File: config.mk
export PLATFORM = asap7
export DESIGN_NAME = ll_req_sequencer
export DESIGN_NICKNAME = d
export VERILOG_FILES = /design/src/rtl/ll_req_sequencer_pkg.sv /design/src/rtl/ll_req_fifo.sv /design/src/rtl/ll_req_sequencer.sv
export SDC_FILE = /design/constraint.sdc
export NUM_CORES = 1
export LEC_CHECK = 0
export BUFFER_PORTS_ARGS = -buffer_cell BUFx2_ASAP7_75t_R
export CORE_MARGIN = 1
export CORE_UTILIZATION = 59
export CORNER = BC
export DETAILED_ROUTE_END_ITERATION = 8
export GPL_TIMING_DRIVEN = 0
export PLACE_DENSITY = 0.82
export SLEW_MARGIN = 20
export SYNTH_ARGS = -nofsm -noshare
export SYNTH_HDL_FRONTEND = slang
export SYNTH_SLANG_ARGS = --single-unit
export TNS_END_PERCENT = 10
File: constraint.sdc
# times in ps, capacitances in fF
create_clock -name clk -period 220 [get_ports clk]
set_clock_uncertainty 15 [all_clocks]
set_input_delay 33 -clock clk [delete_from_list [all_inputs] [get_ports clk]]
set_output_delay 33 -clock clk [all_outputs]
set_load 5 [all_outputs]
File: src/rtl/ll_req_sequencer_pkg.sv
// Shared request/response encodings and widths for the list request sequencer.
// Latency: n/a (types and constants only).
// Backpressure: n/a.
package ll_req_sequencer_pkg;

    localparam int PTR_WD     = 4;
    localparam int WR_DATA_WD = 8;

    typedef enum logic [1:0] {
        REQ_READ   = 2'd0,
        REQ_WRITE  = 2'd1,
        REQ_INSERT = 2'd2,
        REQ_DELETE = 2'd3
    } t_req_types;

    // RESP_TIMEOUT is generated locally by the sequencer watchdog, never by the list.
    typedef enum logic [1:0] {
        RESP_OK       = 2'd0,
        RESP_ERROR    = 2'd1,
        RESP_ADDR_ERR = 2'd2,
        RESP_TIMEOUT  = 2'd3
    } t_resp_types;

    typedef enum logic [1:0] {
        ST_IDLE  = 2'd0,
        ST_ISSUE = 2'd1,
        ST_WAIT  = 2'd2,
        ST_RET   = 2'd3
    } t_seq_state;

endpackage

File: src/rtl/ll_req_fifo.sv
// Synchronous FIFO holding packed {type,pos,data,tag} request entries.
// Latency: an entry pushed this cycle is visible at the head the next cycle.
// Backpressure: push ignored while full, pop ignored while empty.
module ll_req_fifo #(
    parameter int WIDTH = 8,
    parameter int DEPTH = 4
) (
    input  logic             clk,
    input  logic             reset,
    input  logic             push,
    input  logic [WIDTH-1:0] push_dat,
    input  logic             pop,
    output logic [WIDTH-1:0] pop_dat,
    output logic             full,
    output logic             empty
);

    localparam int AW = $clog2(DEPTH);

    // Extra MSB on each pointer distinguishes full from empty when indices match.
    logic [AW:0]      wr_ptr;
    logic [AW:0]      rd_ptr;
    logic [WIDTH-1:0] mem [DEPTH];
    logic             do_push;
    logic             do_pop;

    assign full    = (wr_ptr[AW] != rd_ptr[AW]) && (wr_ptr[AW-1:0] == rd_ptr[AW-1:0]);
    assign empty   = (wr_ptr == rd_ptr);
    assign do_push = push && !full;
    assign do_pop  = pop && !empty;
    assign pop_dat = mem[rd_ptr[AW-1:0]];

    // Pointer update; reset discards every queued entry.
    always_ff @(posedge clk) begin
        if (reset) begin
            wr_ptr <= '0;
            rd_ptr <= '0;
        end else begin
            if (do_push) wr_ptr <= wr_ptr + 1'b1;
            if (do_pop)  rd_ptr <= rd_ptr + 1'b1;
        end
    end

    // Storage write; contents need no reset since the pointers gate visibility.
    always_ff @(posedge clk) begin
        if (do_push) mem[wr_ptr[AW-1:0]] <= push_dat;
    end

endmodule

File: src/rtl/ll_req_sequencer.sv
// Host front end for the linked list: queues tagged requests, issues one at a time, returns tagged responses.
// Latency: ll_req_vld 2 cycles after a push into an empty FIFO; host response 1 cycle after the list response.
// Backpressure: host_req_rdy = FIFO not full; issue waits on ll_intf_ready; RET holds until host_resp_rdy.
module ll_req_sequencer
    import ll_req_sequencer_pkg::*;
#(
    parameter int FIFO_DEPTH = 4,
    parameter int TAG_WD     = 4,
    parameter int TMO_CYCLES = 256
) (
    input  logic                  clk,
    input  logic                  reset,
    input  logic                  host_req_vld,
    output logic                  host_req_rdy,
    input  t_req_types            host_req_type,
    input  logic [PTR_WD-1:0]     host_req_pos,
    input  logic [WR_DATA_WD-1:0] host_req_data,
    input  logic [TAG_WD-1:0]     host_req_tag,
    output logic                  ll_req_vld,
    output t_req_types            ll_req_type,
    output logic [PTR_WD-1:0]     ll_req_pos,
    output logic [WR_DATA_WD-1:0] ll_req_data,
    input  logic                  ll_intf_ready,
    input  logic                  ll_resp_vld,
    input  t_resp_types           ll_resp_type,
    input  logic [WR_DATA_WD-1:0] ll_resp_data,
    input  logic                  ll_resp_data_vld,
    output logic                  ll_resp_taken,
    output logic                  host_resp_vld,
    input  logic                  host_resp_rdy,
    output t_resp_types           host_resp_type,
    output logic [WR_DATA_WD-1:0] host_resp_data,
    output logic                  host_resp_data_vld,
    output logic [TAG_WD-1:0]     host_resp_tag,
    output logic                  busy
);

    localparam int ENT_WD = 2 + PTR_WD + WR_DATA_WD + TAG_WD;
    localparam int TW     = $clog2(TMO_CYCLES) + 1;

    t_seq_state            state;
    t_seq_state            state_nxt;
    logic                  fifo_full;
    logic                  fifo_empty;
    logic                  fifo_pop;
    logic [ENT_WD-1:0]     fifo_wr_dat;
    logic [ENT_WD-1:0]     fifo_rd_dat;
    logic [1:0]            head_type;
    logic [PTR_WD-1:0]     head_pos;
    logic [WR_DATA_WD-1:0] head_data;
    logic [TAG_WD-1:0]     head_tag;
    logic [TW-1:0]         timer;
    logic                  timeout;
    logic [TAG_WD-1:0]     tag_q;
    t_resp_types           resp_type_q;
    logic [WR_DATA_WD-1:0] resp_data_q;
    logic                  resp_data_vld_q;

    assign fifo_wr_dat = {host_req_type, host_req_pos, host_req_data, host_req_tag};
    assign {head_type, head_pos, head_data, head_tag} = fifo_rd_dat;

    ll_req_fifo #(
        .WIDTH (ENT_WD),
        .DEPTH (FIFO_DEPTH)
    ) u_fifo (
        .clk      (clk),
        .reset    (reset),
        .push     (host_req_vld && host_req_rdy),
        .push_dat (fifo_wr_dat),
        .pop      (fifo_pop),
        .pop_dat  (fifo_rd_dat),
        .full     (fifo_full),
        .empty    (fifo_empty)
    );

    // Ready is forced low during reset so no request is accepted into a FIFO being cleared.
    assign host_req_rdy       = !fifo_full && !reset;
    // Any list response is consumed; outside WAIT it is simply dropped.
    assign ll_resp_taken      = ll_resp_vld && !reset;
    assign host_resp_type     = resp_type_q;
    assign host_resp_data     = resp_data_q;
    assign host_resp_data_vld = resp_data_vld_q;
    assign host_resp_tag      = tag_q;
    assign busy               = (state != ST_IDLE) || !fifo_empty;

    // State register.
    always_ff @(posedge clk) begin
        if (reset) state <= ST_IDLE;
        else       state <= state_nxt;
    end

    // Next-state and per-state outputs; the timer is checked one count early so RET lands TMO_CYCLES after ISSUE.
    always_comb begin
        state_nxt     = state;
        fifo_pop      = 1'b0;
        ll_req_vld    = 1'b0;
        ll_req_type   = REQ_READ;
        ll_req_pos    = '0;
        ll_req_data   = '0;
        host_resp_vld = 1'b0;
        timeout       = 1'b0;
        case (state)
            ST_IDLE: begin
                if (!fifo_empty && ll_intf_ready) state_nxt = ST_ISSUE;
            end
            ST_ISSUE: begin
                ll_req_vld  = 1'b1;
                ll_req_type = t_req_types'(head_type);
                ll_req_pos  = head_pos;
                ll_req_data = head_data;
                fifo_pop    = 1'b1;
                state_nxt   = ST_WAIT;
            end
            ST_WAIT: begin
                if (ll_resp_vld) begin
                    state_nxt = ST_RET;
                end else if (timer == TW'(TMO_CYCLES - 2)) begin
                    timeout   = 1'b1;
                    state_nxt = ST_RET;
                end
            end
            ST_RET: begin
                host_resp_vld = 1'b1;
                if (host_resp_rdy) state_nxt = ST_IDLE;
            end
            default: state_nxt = ST_IDLE;
        endcase
    end

    // Tag latch, watchdog timer and response capture; a real response takes priority over timeout.
    always_ff @(posedge clk) begin
        if (reset) begin
            tag_q           <= '0;
            timer           <= '0;
            resp_type_q     <= RESP_OK;
            resp_data_q     <= '0;
            resp_data_vld_q <= 1'b0;
        end else begin
            if (state == ST_ISSUE) tag_q <= head_tag;
            if (state == ST_WAIT)  timer <= timer + 1'b1;
            else                   timer <= '0;
            if (state == ST_WAIT && ll_resp_vld) begin
                resp_type_q     <= ll_resp_type;
                resp_data_q     <= ll_resp_data;
                resp_data_vld_q <= ll_resp_data_vld;
            end else if (timeout) begin
                resp_type_q     <= RESP_TIMEOUT;
                resp_data_q     <= '0;
                resp_data_vld_q <= 1'b0;
            end
        end
    end

endmodule

==> summary.txt, run 1 <==
Detailed routing
  • First-pass iteration count of the detailed router: 7
  • Remaining routing DRC violations: 0
  • Routed length per placed instance: 1.98 um
  • Count of nets left with antenna violations after detail routing: 0
  • First DRT Iteration DRCs: 168
  • Drt total wl: between 1500 and 2000 um
  • Total number of vias: a little under 6000
  • Via/cell ratio: 7.11

Global routing
  • Global-route wire length before repair: 2560 um
  • Layer carrying the most global-route usage: M2
  • Grt M2 use: 25.5%
  • Largest net degree at the start of global routing: 17
  • Via count of the first global-routing pass: approximately 5500
  • M4 global-route usage: 2.44%
  • Total overflow reported by the global router: 0
  • Global router's overall resource usage: between 10% and 20%
  • M3 Use GR: between 20 and 25%

Min path
  • Hold crit path type: in -> reg

Power and ir drop
  • Power after layout: 2.07 mW
  • Highest ir drop seen on vdd: 13.8 mV
  • Power Dens Cells: 23100 nW/um^2
  • Leakage component of the power: between 60 and 70 nW

Status
  • Result of the run: finished with violations
  • Failing checks: setup timing

Placement
  • Placed wire-length estimate after detailed placement: 1070 um
  • Input/output buffers: 67
  • Number of cells after detailed placement: 739
  • Area after DPL: 80.4 sq um
  • Gp weighted congestion: between 0.5 and 0.6

Setup path
  • Most frequent cell on the critical path: BUFx6f
  • Crit-path leading delay family: buffers and inverters
  • Crit path max fanout: 10
  • Critical path buffer and inverter count: 4
  • Type of the setup path with the least slack: reg -> out
  • Data arrival time of the worst path: 202 ps
  • Slowest stage cell, crit path: DFFHQNx1
  • Endpoint type of the worst setup path: output pin
  • Cell Chain, Critical Path: BUFx6f, INVx3, BUFx6f, OA211x2, OA21x2, BUFx6f
  • Delay of the slowest cell on the worst path: 47 ps
  • CP Data Required Time: 172 ps
  • Type of origin of the critical path: flip-flop

Flow run
  • Max Cap Violations: 0

Logic synthesis
  • Number of nets in the synthesized netlist: 627
  • Warning count from the yosys run: 1
  • Post-Syn Area: 73.2 sq um
  • Sequential-to-total area share from yosys stat: between 40% and 50%
  • Top cell type by total area after synthesis: DFFHQNx1
  • Area share of the largest cell type after synthesis: a little over two fifths
  • Number of synthesized register bits: between 100 and 150
  • Mean instance size in the synthesized netlist: 0.124 sq um
  • Number of instances in the synthesized netlist: approximately 590
  • Main area contributors after synthesis: DFFHQNx1 42%, AND3x1 9.0%, OA211x2 7.0%
  • Unique masters post-synth: 30

Floorplan
  • Die Height: 13.1 um
  • Number of rows created at floorplan: 40
  • Area of the placeable core: 120 sq um
  • Starting density of the core: 61.2%
  • DIE AREA: 173 sq um
  • # IOs: between 60 and 70
  • Chip width: 13.1 um

STA
  • PnR worst setup slack: -30.2 ps
  • Maximum clock frequency: 4000 MHz
  • Final Critical Period: 250 ps
  • Unrepaired setup endpoints after global routing: yes
  • Least-Margin Pin Slew: 50.1 ps
  • Final slew viol count: 0
  • Fin crit share: 114%
  • Setup violation total in the final timing report: 17
  • Fin. Hold Viols: 0
  • Slew HR: between 80% and 90%

Layout
  • Total non-filler cell area in the finished layout: around 90 sq um
  • Cell Count, Final, Fillers Out: between 800 and 900
  • Layout overhead on the synthesized area: 22.4%
  • Final-stage net count: 766
  • Fraction of layout cells with a size suffix above 1: about 44%
  • Count of antenna diodes in the layout: 0
  • Final core utilization: roughly three quarters
  • Number of fill cells in the layout: 571

CTS
  • H-tree levels: 3
  • Clock tree from TritonCTS: built
  • Clock latency at the later pin of the worst-skew pair: 50 ps
  • Maximum buffer depth of the clock tree: 2
  • Clock transition at the registers of the reported paths: 23 ps
  • Sink count of the clock tree: 106
  • Total clock buffers created by CTS: 9
  • Buffer type at the clock tree root: BUFx4
==> logic make-up after synthesis <==
group	count (synthesis)	share of synthesized area, %
xor+xnor	6	1.31
flops	106	42.2
buf+inv	142	11.2
simple gates	176	21.8
compound gates	162	23.5
==> what timing repair did <==
action | in CTS | in global routing
setup buffers | 20 | 3
setup endpoints to repair | 17 | 27
cloned | 0 | 3
resized for setup | 69 | 18
pin swaps | 5 | 7
endpoints found under the hold margin | 87 | 0
hold buffers | 37 | 0
==> cells in the final DEF (no fill, tap or decap) <==
master / synthesis / layout
BUFx2: 27 / 103
DFFHQNx1: 106 / 102
INVx1: 102 / 99
AND3x1: 75 / 75
OA211x2: 44 / 44
NAND2x1: 44 / 43
OA21x2: 43 / 43
BUFx3: 7 / 39
AO21x1: 31 / 31
AO21x2: 27 / 27
OR3x1: 27 / 27
BUFx6f: 1 / 18
AO22x1: 10 / 10
BUFx4: 0 / 9
BUFx12f: 3 / 6
NAND2x2: 3 / 4
NOR2x1: 5 / 4
XOR2x2: 4 / 4
AND2x2: 5 / 4
AND4x1: 4 / 4
OR4x1: 4 / 4
OAI21x1: 4 / 4
DFFHQNx2: 0 / 4
BUFx4f: 1 / 3
INVx3: 1 / 3
OR2x2: 3 / 3
BUFx12: 0 / 3
XNOR2x2: 2 / 2
NOR3x1: 3 / 2
OR5x1: 2 / 2
AO221x1: 2 / 2
INVx2: 0 / 1
INVx4: 0 / 1
OR3x2: 1 / 1
AND2x4: 0 / 1
NOR3x2: 0 / 1
NOR2x2: 0 / 1
AOI21x1: 1 / 1
INVx5: 0 / 1
==> tightest hold or removal path, stage by stage <==
cell    delay, ps
BUFx2          10
BUFx2          14
AND3x1         11
AO21x1         12
==> synth_stat cells (all sizes together) <==
cell and n:
XNOR2 2, AND2 5, AND3 75, NOR3 3, AO21 58, OR5 2
OR4 4, DFFHQN 106, BUF 39, INV 103, AOI21 1, AO221 2
OR3 28, NAND2 47, OA21 43, AO22 10, XOR2 4, NOR2 5
AND4 4, OR2 3, OA211 44, OAI21 4
==> routing by layer <==
layer / wire (um) / part of all wire [%] / vias to the layer above
M7: 0 / 0 / -
M6: 0 / 0 / 0
M5: 57 / 3.5 / 0
M4: 205 / 13 / 64
M3: 796 / 49 / 439
M2: 561 / 35 / 3035
M1: - / - / 2262
==> flip-flops by register name (all words and copies together), names as in the netlist, named ones only <==
signal / cells
state: 2
host_resp_tag: 4
u_fifo.mem: 72
host_resp_data: 8
host_resp_data_vld: 1
u_fifo.wr_ptr: 3
host_resp_type: 2
timer: 9
u_fifo.rd_ptr: 3
==> stage by stage <==
step | setup WS (ps) | hold WS (ps) | setup TNS (ps)
2_1_floorplan | 0.202 | 13.8 | 0
3_3_place_gp | -21.5 | 27.1 | -252
3_5_place_dp | -23.0 | 28.1 | -269
4_1_cts | -29.4 | 1.59 | -455
5_1_grt | -34.7 | 0.810 | -533
6_report | -30.2 | 1.53 | -457
==> area by class of cell <==
| type | count | area, sq um | area share [%] |
|---|---|---|---|
| flip-flops and latches | 106 | 31.0 | 34.6 |
| clock buffers | 14 | 1.81 | 2.02 |
| well taps | 80 | 2.33 | 2.60 |
| plain buffers | 37 | 4.18 | 4.67 |
| clock inverters | 2 | 0.175 | 0.195 |
| inverters | 103 | 4.62 | 5.16 |
| multi-input cells | 344 | 34.4 | 38.4 |
| repair buffers | 130 | 11.1 | 12.4 |
==> report_power, final <==
| group | switching (mW) | leakage, nW | internal [mW] |
|---|---|---|---|
| registers | 0.0735 | 17.0 | 0.980 |
| clock network | 0.241 | 1.63 | 0.213 |
| logic | 0.253 | 43.9 | 0.314 |
| total | 0.568 | 62.6 | 1.51 |
==> path summary, 6_finish.rpt <==
kind / from / end / slack (ps) / cells after the start
max: flip-flop / ll_req_data[4] / -30 / 6
min: host_req_pos[1] / u_fifo.mem[1][13]$_DFFE_PP_ / 2 / 4
max reg2reg: u_fifo.wr_ptr[0]$_SDFFE_PP0P_ / u_fifo.mem[1][4]$_DFFE_PP_ / 9 / 7
min reg2reg: u_fifo.mem[3][8]$_DFFE_PP_ / u_fifo.mem[3][8]$_DFFE_PP_ / 32 / 2
(Power assumes the default switching activity.)
==> run 2, diff against run 1 <==
--- a/config.mk
+++ b/config.mk
@@ -7,11 +7,11 @@
 export LEC_CHECK = 0
 export BUFFER_PORTS_ARGS = -buffer_cell BUFx2_ASAP7_75t_R
 export CORE_MARGIN = 1
-export CORE_UTILIZATION = 59
+export CORE_UTILIZATION = 63
 export CORNER = BC
 export DETAILED_ROUTE_END_ITERATION = 8
 export GPL_TIMING_DRIVEN = 0
-export PLACE_DENSITY = 0.82
+export PLACE_DENSITY_LB_ADDON = 0.2
 export SLEW_MARGIN = 20
 export SYNTH_ARGS = -nofsm -noshare
 export SYNTH_HDL_FRONTEND = slang
==> constraint.sdc (replaced) <==
# times in ps, capacitances in fF
create_clock -name clk -period 315 [get_ports clk]
set_clock_uncertainty 15 [all_clocks]
set_input_delay 47.25 -clock clk [delete_from_list [all_inputs] [get_ports clk]]
set_output_delay 47.25 -clock clk [all_outputs]
set_load 5 [all_outputs]
==> run 2 against run 1 <==
The flow now finishes without violations. Global-route usage rose by 0.40 points. Worst setup slack improved by 35 ps. Cell area fell by 7.2%. Sequential share of layout area rose by 2.7 points. Largest power group unchanged.
==> summary.txt, run 2 (synthesis gave the netlist of run 1 again) <==
Power and ir drop
  • Highest ir drop seen on vdd: about 7.6 mV
  • Power Dens Cells: 17300 nW/um^2
  • Leakage component of the power: 54.3 nW

Detailed routing
  • Via/cell ratio: 7.22
  • First DRT Iteration DRCs: 144
  • Drt total wl: 1540 um
  • Total number of vias: between 5000 and 6000
  • Remaining routing DRC violations: 0
  • Count of nets left with antenna violations after detail routing: 0
  • First-pass iteration count of the detailed router: 4
  • M4 WL: between 200 and 250 um
  • DR WL M3: 763 um
  • Wire length the detailed router placed on M2: 533 um
  • Routed length per placed instance: between 2 and 2.5 um

Layout
  • Commonest non-fill, non-tap cell in the layout: DFFHQNx1
  • Number of fill cells in the layout: 567
  • Largest register FFs: around 70
  • Fraction of layout cells with a size suffix above 1: 38.9%
  • Final-stage net count: about 700
  • Count of antenna diodes in the layout: 0
  • FF+latch area: 31.0 sq um
  • Most frequent cells in the layout: 103 x DFFHQNx1, 101 x INVx1, 95 x BUFx2
  • Area used by multi-input combinational logic: around 34 sq um
  • Layout overhead on the synthesized area: 13.6%

Global routing
  • Total overflow reported by the global router: 0
  • Global-route wire length before repair: 2450 um
  • Largest net degree at the start of global routing: 17
  • Via count of the first global-routing pass: 5206
  • Global router's overall resource usage: a little under an eighth

Min path
  • Worst hold start: host_req_tag[0]
  • Count of cells along the worst hold path: 3
  • Hold crit path type: in -> reg
  • Hold EP: u_fifo.mem[0][0]$_DFFE_PP_

Status
  • Result of the run: complete, no violations

CTS
  • Clock transition at the registers of the reported paths: 24 ps
  • Maximum buffer depth of the clock tree: 2
  • H-tree levels: 3
  • Clock tree from TritonCTS: built
  • Total clock buffers created by CTS: 9
  • Sink count of the clock tree: 106
  • Clock latency at the later pin of the worst-skew pair: between 50 and 60 ps
  • Buffer type at the clock tree root: BUFx4

Setup path
  • Type of the setup path with the least slack: reg -> out
  • Endpoint type of the worst setup path: output pin
  • Crit path max fanout: 10
  • Data arrival time of the worst path: 248 ps
  • Length in cells of the worst reg-to-reg path: 5
  • Setup slack of the most critical reg-to-reg path: 97 ps
  • R2R Path Start: u_fifo.rd_ptr[0]$_SDFFE_PP0P_
  • Destination of the worst register-to-register timing path: u_fifo.mem[3][13]$_DFFE_PP_
  • Type of origin of the critical path: flip-flop
  • CP Data Required Time: about 250 ps
  • Startpoint of the worst setup timing path: u_fifo.wr_ptr[1]$_SDFFE_PP0P_

STA
  • Setup violation total in the final timing report: 0
  • Final slew viol count: 0
  • Unrepaired setup endpoints after global routing: yes
  • Fin. Hold Viols: 0
  • Fin crit share: 98.5%
  • Slew HR: 80.5%
  • Maximum clock frequency: 3220 MHz
  • Least-Margin Pin Slew: 62.3 ps
  • Post-Route Hold Slack: 4.88 ps
  • Post-Route Setup TNS: 0 ps
  • Final Critical Period: between 300 and 400 ps

Placement
  • Gp weighted congestion: roughly 0.57
  • Placed wire-length estimate after detailed placement: around 1100 um
  • Input/output buffers: 67

Floorplan
  • Die Height: 12.8 um
  • # IOs: 69
  • Chip width: approximately 13 um
  • Area of the placeable core: 113 sq um
  • Number of rows created at floorplan: 39
  • Starting density of the core: 64.7%
  • DIE AREA: ~160 sq um

Flow run
  • Max Cap Violations: 0
==> run 2: final cells by class <==
cell class	instances	area share [%]
multi-input cells	344	41.0
plain buffers	39	4.42
well taps	78	2.73
inverters	103	5.47
repair buffers	74	6.54
clock inverters	2	0.175
clock buffers	13	2.44
flip-flops and latches	106	37.2
==> run 2: per-layer routing <==
metal	up-vias	part of all wire (%)	GRT usage (%)
M1	2154	-	-
M2	2882	35	25.1
M3	399	50	24.2
M4	47	13	4.18
M5	0	2.4	3.09
M6	0	0	0
M7	-	0	0
==> run 2: how the worst max path moves through the flow <==
stage | end | slack, ps
after floorplan | host_req_rdy | 81
after global placement | host_req_rdy | 57
after detailed placement | host_req_rdy | 57
after CTS | host_req_rdy | 0.5
after global routing | host_req_rdy | -1
final | host_req_rdy | 5
==> run 2: per-stage QoR <==
| step | setup WS (ps) | utilization, % | power [mW] | instance area (sq um) | std cells |
|---|---|---|---|---|---|
| after floorplan | 81.0 | - | 1.05 | 73.2 | 592 |
| after global placement | 57.3 | 71.0 | 1.10 | 80.4 | 737 |
| after CTS | 0.475 | 73.2 | 1.43 | 82.8 | 756 |
| final | 4.65 | 73.5 | 1.44 | 83.2 | 759 |
| after global routing | -1.44 | 73.5 | 1.47 | 83.2 | 759 |
| after detailed placement | 56.6 | 71.0 | 1.11 | 80.4 | 737 |
==> run 2: power breakdown <==
part	switching (mW)	leakage [nW]	internal (mW)
Combinational	0.168	35.4	0.193
Sequential	0.0526	17.0	0.684
Clock	0.168	1.87	0.171
==> run 2: timing repair <==
| item | 4_1_cts | 5_1_grt |
|---|---|---|
| setup endpoints to repair | 1 | 13 |
| gates resized for setup | 1 | 6 |
| setup buffers | 0 | 3 |
| hold endpoints to repair | 3 | 0 |
| hold buffers | 4 | 0 |
==> run 2: critical path: stages (launching register included) <==
cell      delay [ps]
DFFHQNx2          52
XOR2x2            29
OR3x2             38
BUFx6f            24
BUFx12f           17
AND2x2            14
BUFx2             19
==> run 3, diff against run 2 <==
--- a/config.mk
+++ b/config.mk
@@ -12,8 +12,11 @@
 export DETAILED_ROUTE_END_ITERATION = 8
 export GPL_TIMING_DRIVEN = 0
 export PLACE_DENSITY_LB_ADDON = 0.2
+export SETUP_SLACK_MARGIN = 2.0
 export SLEW_MARGIN = 20
 export SYNTH_ARGS = -nofsm -noshare
 export SYNTH_HDL_FRONTEND = slang
+export SYNTH_HIERARCHICAL = 1
+export SYNTH_MINIMUM_KEEP_SIZE = 0
 export SYNTH_SLANG_ARGS = --single-unit
 export TNS_END_PERCENT = 10
==> run 3 against run 2 <==
Sequential share of layout area down 1.6 points. Cell area grew 4.5%. Power up 1.3%. Critical path type unchanged. Worst setup slack improved by 10 ps. Clock power is 3% lower. Critical endpoint is now ll_req_data[7].
==> summary.txt, run 3 <==
Status
  • Result of the run: complete, no violations

Power and ir drop
  • Switching share of power: 28.1%
  • Internal power: 1.05 mW
  • Highest ir drop seen on vdd: 8.40 mV
  • Fraction of power consumed by the clock network: 22.6%
  • Relative contribution of sequential cells to total power: 49.0%
  • Leakage component of the power: 55.9 nW
  • Power Dens Cells: 16700 nW/um^2
  • Logic pwr share: 28.4%
  • Total net switching power: between 400 and 500 uW

Min path
  • Count of cells along the worst hold path: 4
  • Hold crit path type: in -> reg
  • Worst hold start: ll_resp_data[7]

Logic synthesis
  • Area share of the largest cell type after synthesis: between 40% and 50%
  • Most common library cells after synthesis: 106 x DFFHQNx1, 83 x INVx1, 65 x NAND2x1, 54 x OA21x2, 46 x AND4x1
  • Ys flop type: DFFHQNx1
  • Mean instance size in the synthesized netlist: around 0.13 sq um
  • Top cell type by total area after synthesis: DFFHQNx1
  • Post-Syn Area: 76.0 sq um
  • Unique masters post-synth: 31
  • Most frequently used cell type in the post-synthesis netlist: DFFHQNx1
  • Number of synthesized register bits: 106
  • Proportion of synthesized flip-flops having asynchronous set or reset: 0%
  • Sequential-to-total area share from yosys stat: around two fifths
  • Number of nets in the synthesized netlist: 639
  • Number of instances in the synthesized netlist: 604
  • Warning count from the yosys run: 33
  • Main area contributors after synthesis: DFFHQNx1 41%, NAND2x1 7.5%, OA21x2 7.3%

Setup path
  • Data arrival time of the worst path: 238 ps
  • End of the critical path: ll_req_data[7]
  • Type of origin of the critical path: flip-flop
  • R2R Path Start: u_fifo/rd_ptr[0]$_SDFFE_PP0P_
  • Length in cells of the worst reg-to-reg path: 9
  • CP Data Required Time: 253 ps
  • Setup slack of the most critical reg-to-reg path: about 46 ps
  • Type of the setup path with the least slack: reg -> out
  • Crit path max fanout: 10
  • Destination of the worst register-to-register timing path: u_fifo/mem[0][14]$_DFFE_PP_
  • Endpoint type of the worst setup path: output pin

Layout
  • Final-stage net count: ~740
  • Most frequent cells in the layout: 125 x BUFx2, 106 x DFFHQNx1, 83 x INVx1
  • Largest register FFs: between 70 and 80
  • Total non-filler cell area in the finished layout: 86.9 sq um
  • Count of antenna diodes in the layout: 0
  • Layout overhead on the synthesized area: 14.3%
  • Fraction of layout cells with a size suffix above 1: 39.9%
  • Commonest non-fill, non-tap cell in the layout: BUFx2

Detailed routing
  • Via/cell ratio: roughly 7.3
  • Count of nets left with antenna violations after detail routing: 0
  • Total number of vias: 5768
  • Routed length per placed instance: about 2.1 um
  • First DRT Iteration DRCs: 165
  • Drt total wl: ~1600 um
  • Remaining routing DRC violations: 0
  • First-pass iteration count of the detailed router: 4

Global routing
  • Global-route wire length before repair: 2560 um
  • Via count of the first global-routing pass: 5320
  • Layer carrying the most global-route usage: M2
  • Total overflow reported by the global router: 0
  • M4 global-route usage: ~3.2%
  • Largest net degree at the start of global routing: 17
  • Grt M2 use: slightly below 30%
  • Global router's overall resource usage: 11.9%
  • M3 Use GR: 22.9%

Floorplan
  • Number of rows created at floorplan: 40
  • # IOs: 69
  • Die Height: around 13 um
  • Area of the placeable core: 118 sq um
  • Chip width: 13.0 um
  • DIE AREA: 169 sq um
  • Starting density of the core: 64.5%

STA
  • Fin crit share: 95.4%
  • Setup violation total in the final timing report: 0
  • Fin. Hold Viols: 0
  • Unrepaired setup endpoints after global routing: no
  • Post-Route Setup TNS: 0 ps
  • Final slew viol count: 0
  • Maximum clock frequency: 3330 MHz
  • PnR worst setup slack: approximately 15 ps
  • Slew HR: between 70% and 80%
  • Final Critical Period: about 300 ps
  • Least-Margin Pin Slew: about 74 ps

Placement
  • Gp weighted congestion: 0.579
  • Worst Setup Slack post-DPL: roughly 46 ps
  • Placed wire-length estimate after detailed placement: 1170 um
  • Area after DPL: between 80 and 90 sq um
  • Input/output buffers: 68

CTS
  • Clock latency at the later pin of the worst-skew pair: 50 ps
  • Sink count of the clock tree: 106
  • H-tree levels: 3
  • Post-CTS Setup Repair Bufs: 0
  • Buffer type at the clock tree root: BUFx4
  • Clock transition at the registers of the reported paths: 21 ps
  • Total clock buffers created by CTS: 9
  • Maximum buffer depth of the clock tree: 2
  • Clock tree from TritonCTS: built

Flow run
  • Max Cap Violations: 0
==> run 3: final cells by class <==
| cell class | instances | area, sq um |
|---|---|---|
| multi-input combinational | 366 | 36.9 |
| clock buffer | 15 | 1.97 |
| clock inverter | 1 | 0.117 |
| inverter | 83 | 3.63 |
| fill | 609 | 30.9 |
| timing repair buffer | 89 | 6.49 |
| sequential | 106 | 30.9 |
| buffer | 49 | 4.58 |
| tap | 80 | 2.33 |
==> run 3: critical path, cell delays in order (launching register included) <==
cell and delay (ps):
DFFHQNx1 58, INVx1 38, BUFx2 33, AO21x1 17, AND3x1 18, BUFx2 20
==> run 3: repair_timing <==
| item | 4_1_cts | 5_1_grt |
|---|---|---|
| hold buffers | 20 | 1 |
| resized for setup | 0 | 0 |
| hold endpoints to repair | 20 | 1 |
==> run 3: per-stage QoR <==
stage / instances / hold slack, ps / utilization, % / total power [mW]
floorplan: 604 / 20.1 / - / 1.07
CTS: 788 / 0.107 / 73.7 / 1.45
finish: 789 / 3.75 / 73.8 / 1.45
global placement: 752 / 20.9 / 70.7 / 1.13
detailed placement: 752 / 21.2 / 70.7 / 1.14
global route: 789 / 1.66 / 73.8 / 1.49
==> run 3: cell families (layout without fill, tap and decap cells) <==
kind of cell    Yosys count  after routing  synth area share (%)
buf+inv                 132            237                  10.8
flops                   106            106                  40.7
compound gates          159            159                  22.3
simple gates            198            198                  24.3
xor+xnor                  9              9                  1.98
==> run 3: how the worst min path moves through the flow <==
stage | to | slack [ps]
after floorplan | host_resp_type[0]$_SDFFE_PP0P_ | 20
after global placement | host_resp_type[0]$_SDFFE_PP0P_ | 21
after detailed placement | host_resp_type[0]$_SDFFE_PP0P_ | 21
after CTS | u_fifo/mem[0][7]$_DFFE_PP_ | 0.1
after global routing | host_resp_data[7]$_SDFFE_PP0P_ | 2
final | host_resp_data[7]$_SDFFE_PP0P_ | 4
==> run 3: power groups by stage <==
stage	combinational [mW]	sequential (mW)	clock (mW)
2_1_floorplan	0.345	0.728	0
3_3_place_gp	0.398	0.732	0
3_5_place_dp	0.402	0.733	0
4_1_cts	0.410	0.712	0.330
5_1_grt	0.428	0.717	0.343
6_report	0.413	0.712	0.329
==> run 3: layer usage <==
layer	wire, um	vias to the layer above	share of wire, %
M3	773	449	47
M4	212	52	13
M5	44	0	2.7
M7	0	-	0
M2	605	3024	37
M1	-	2243	-
M6	0	0	0
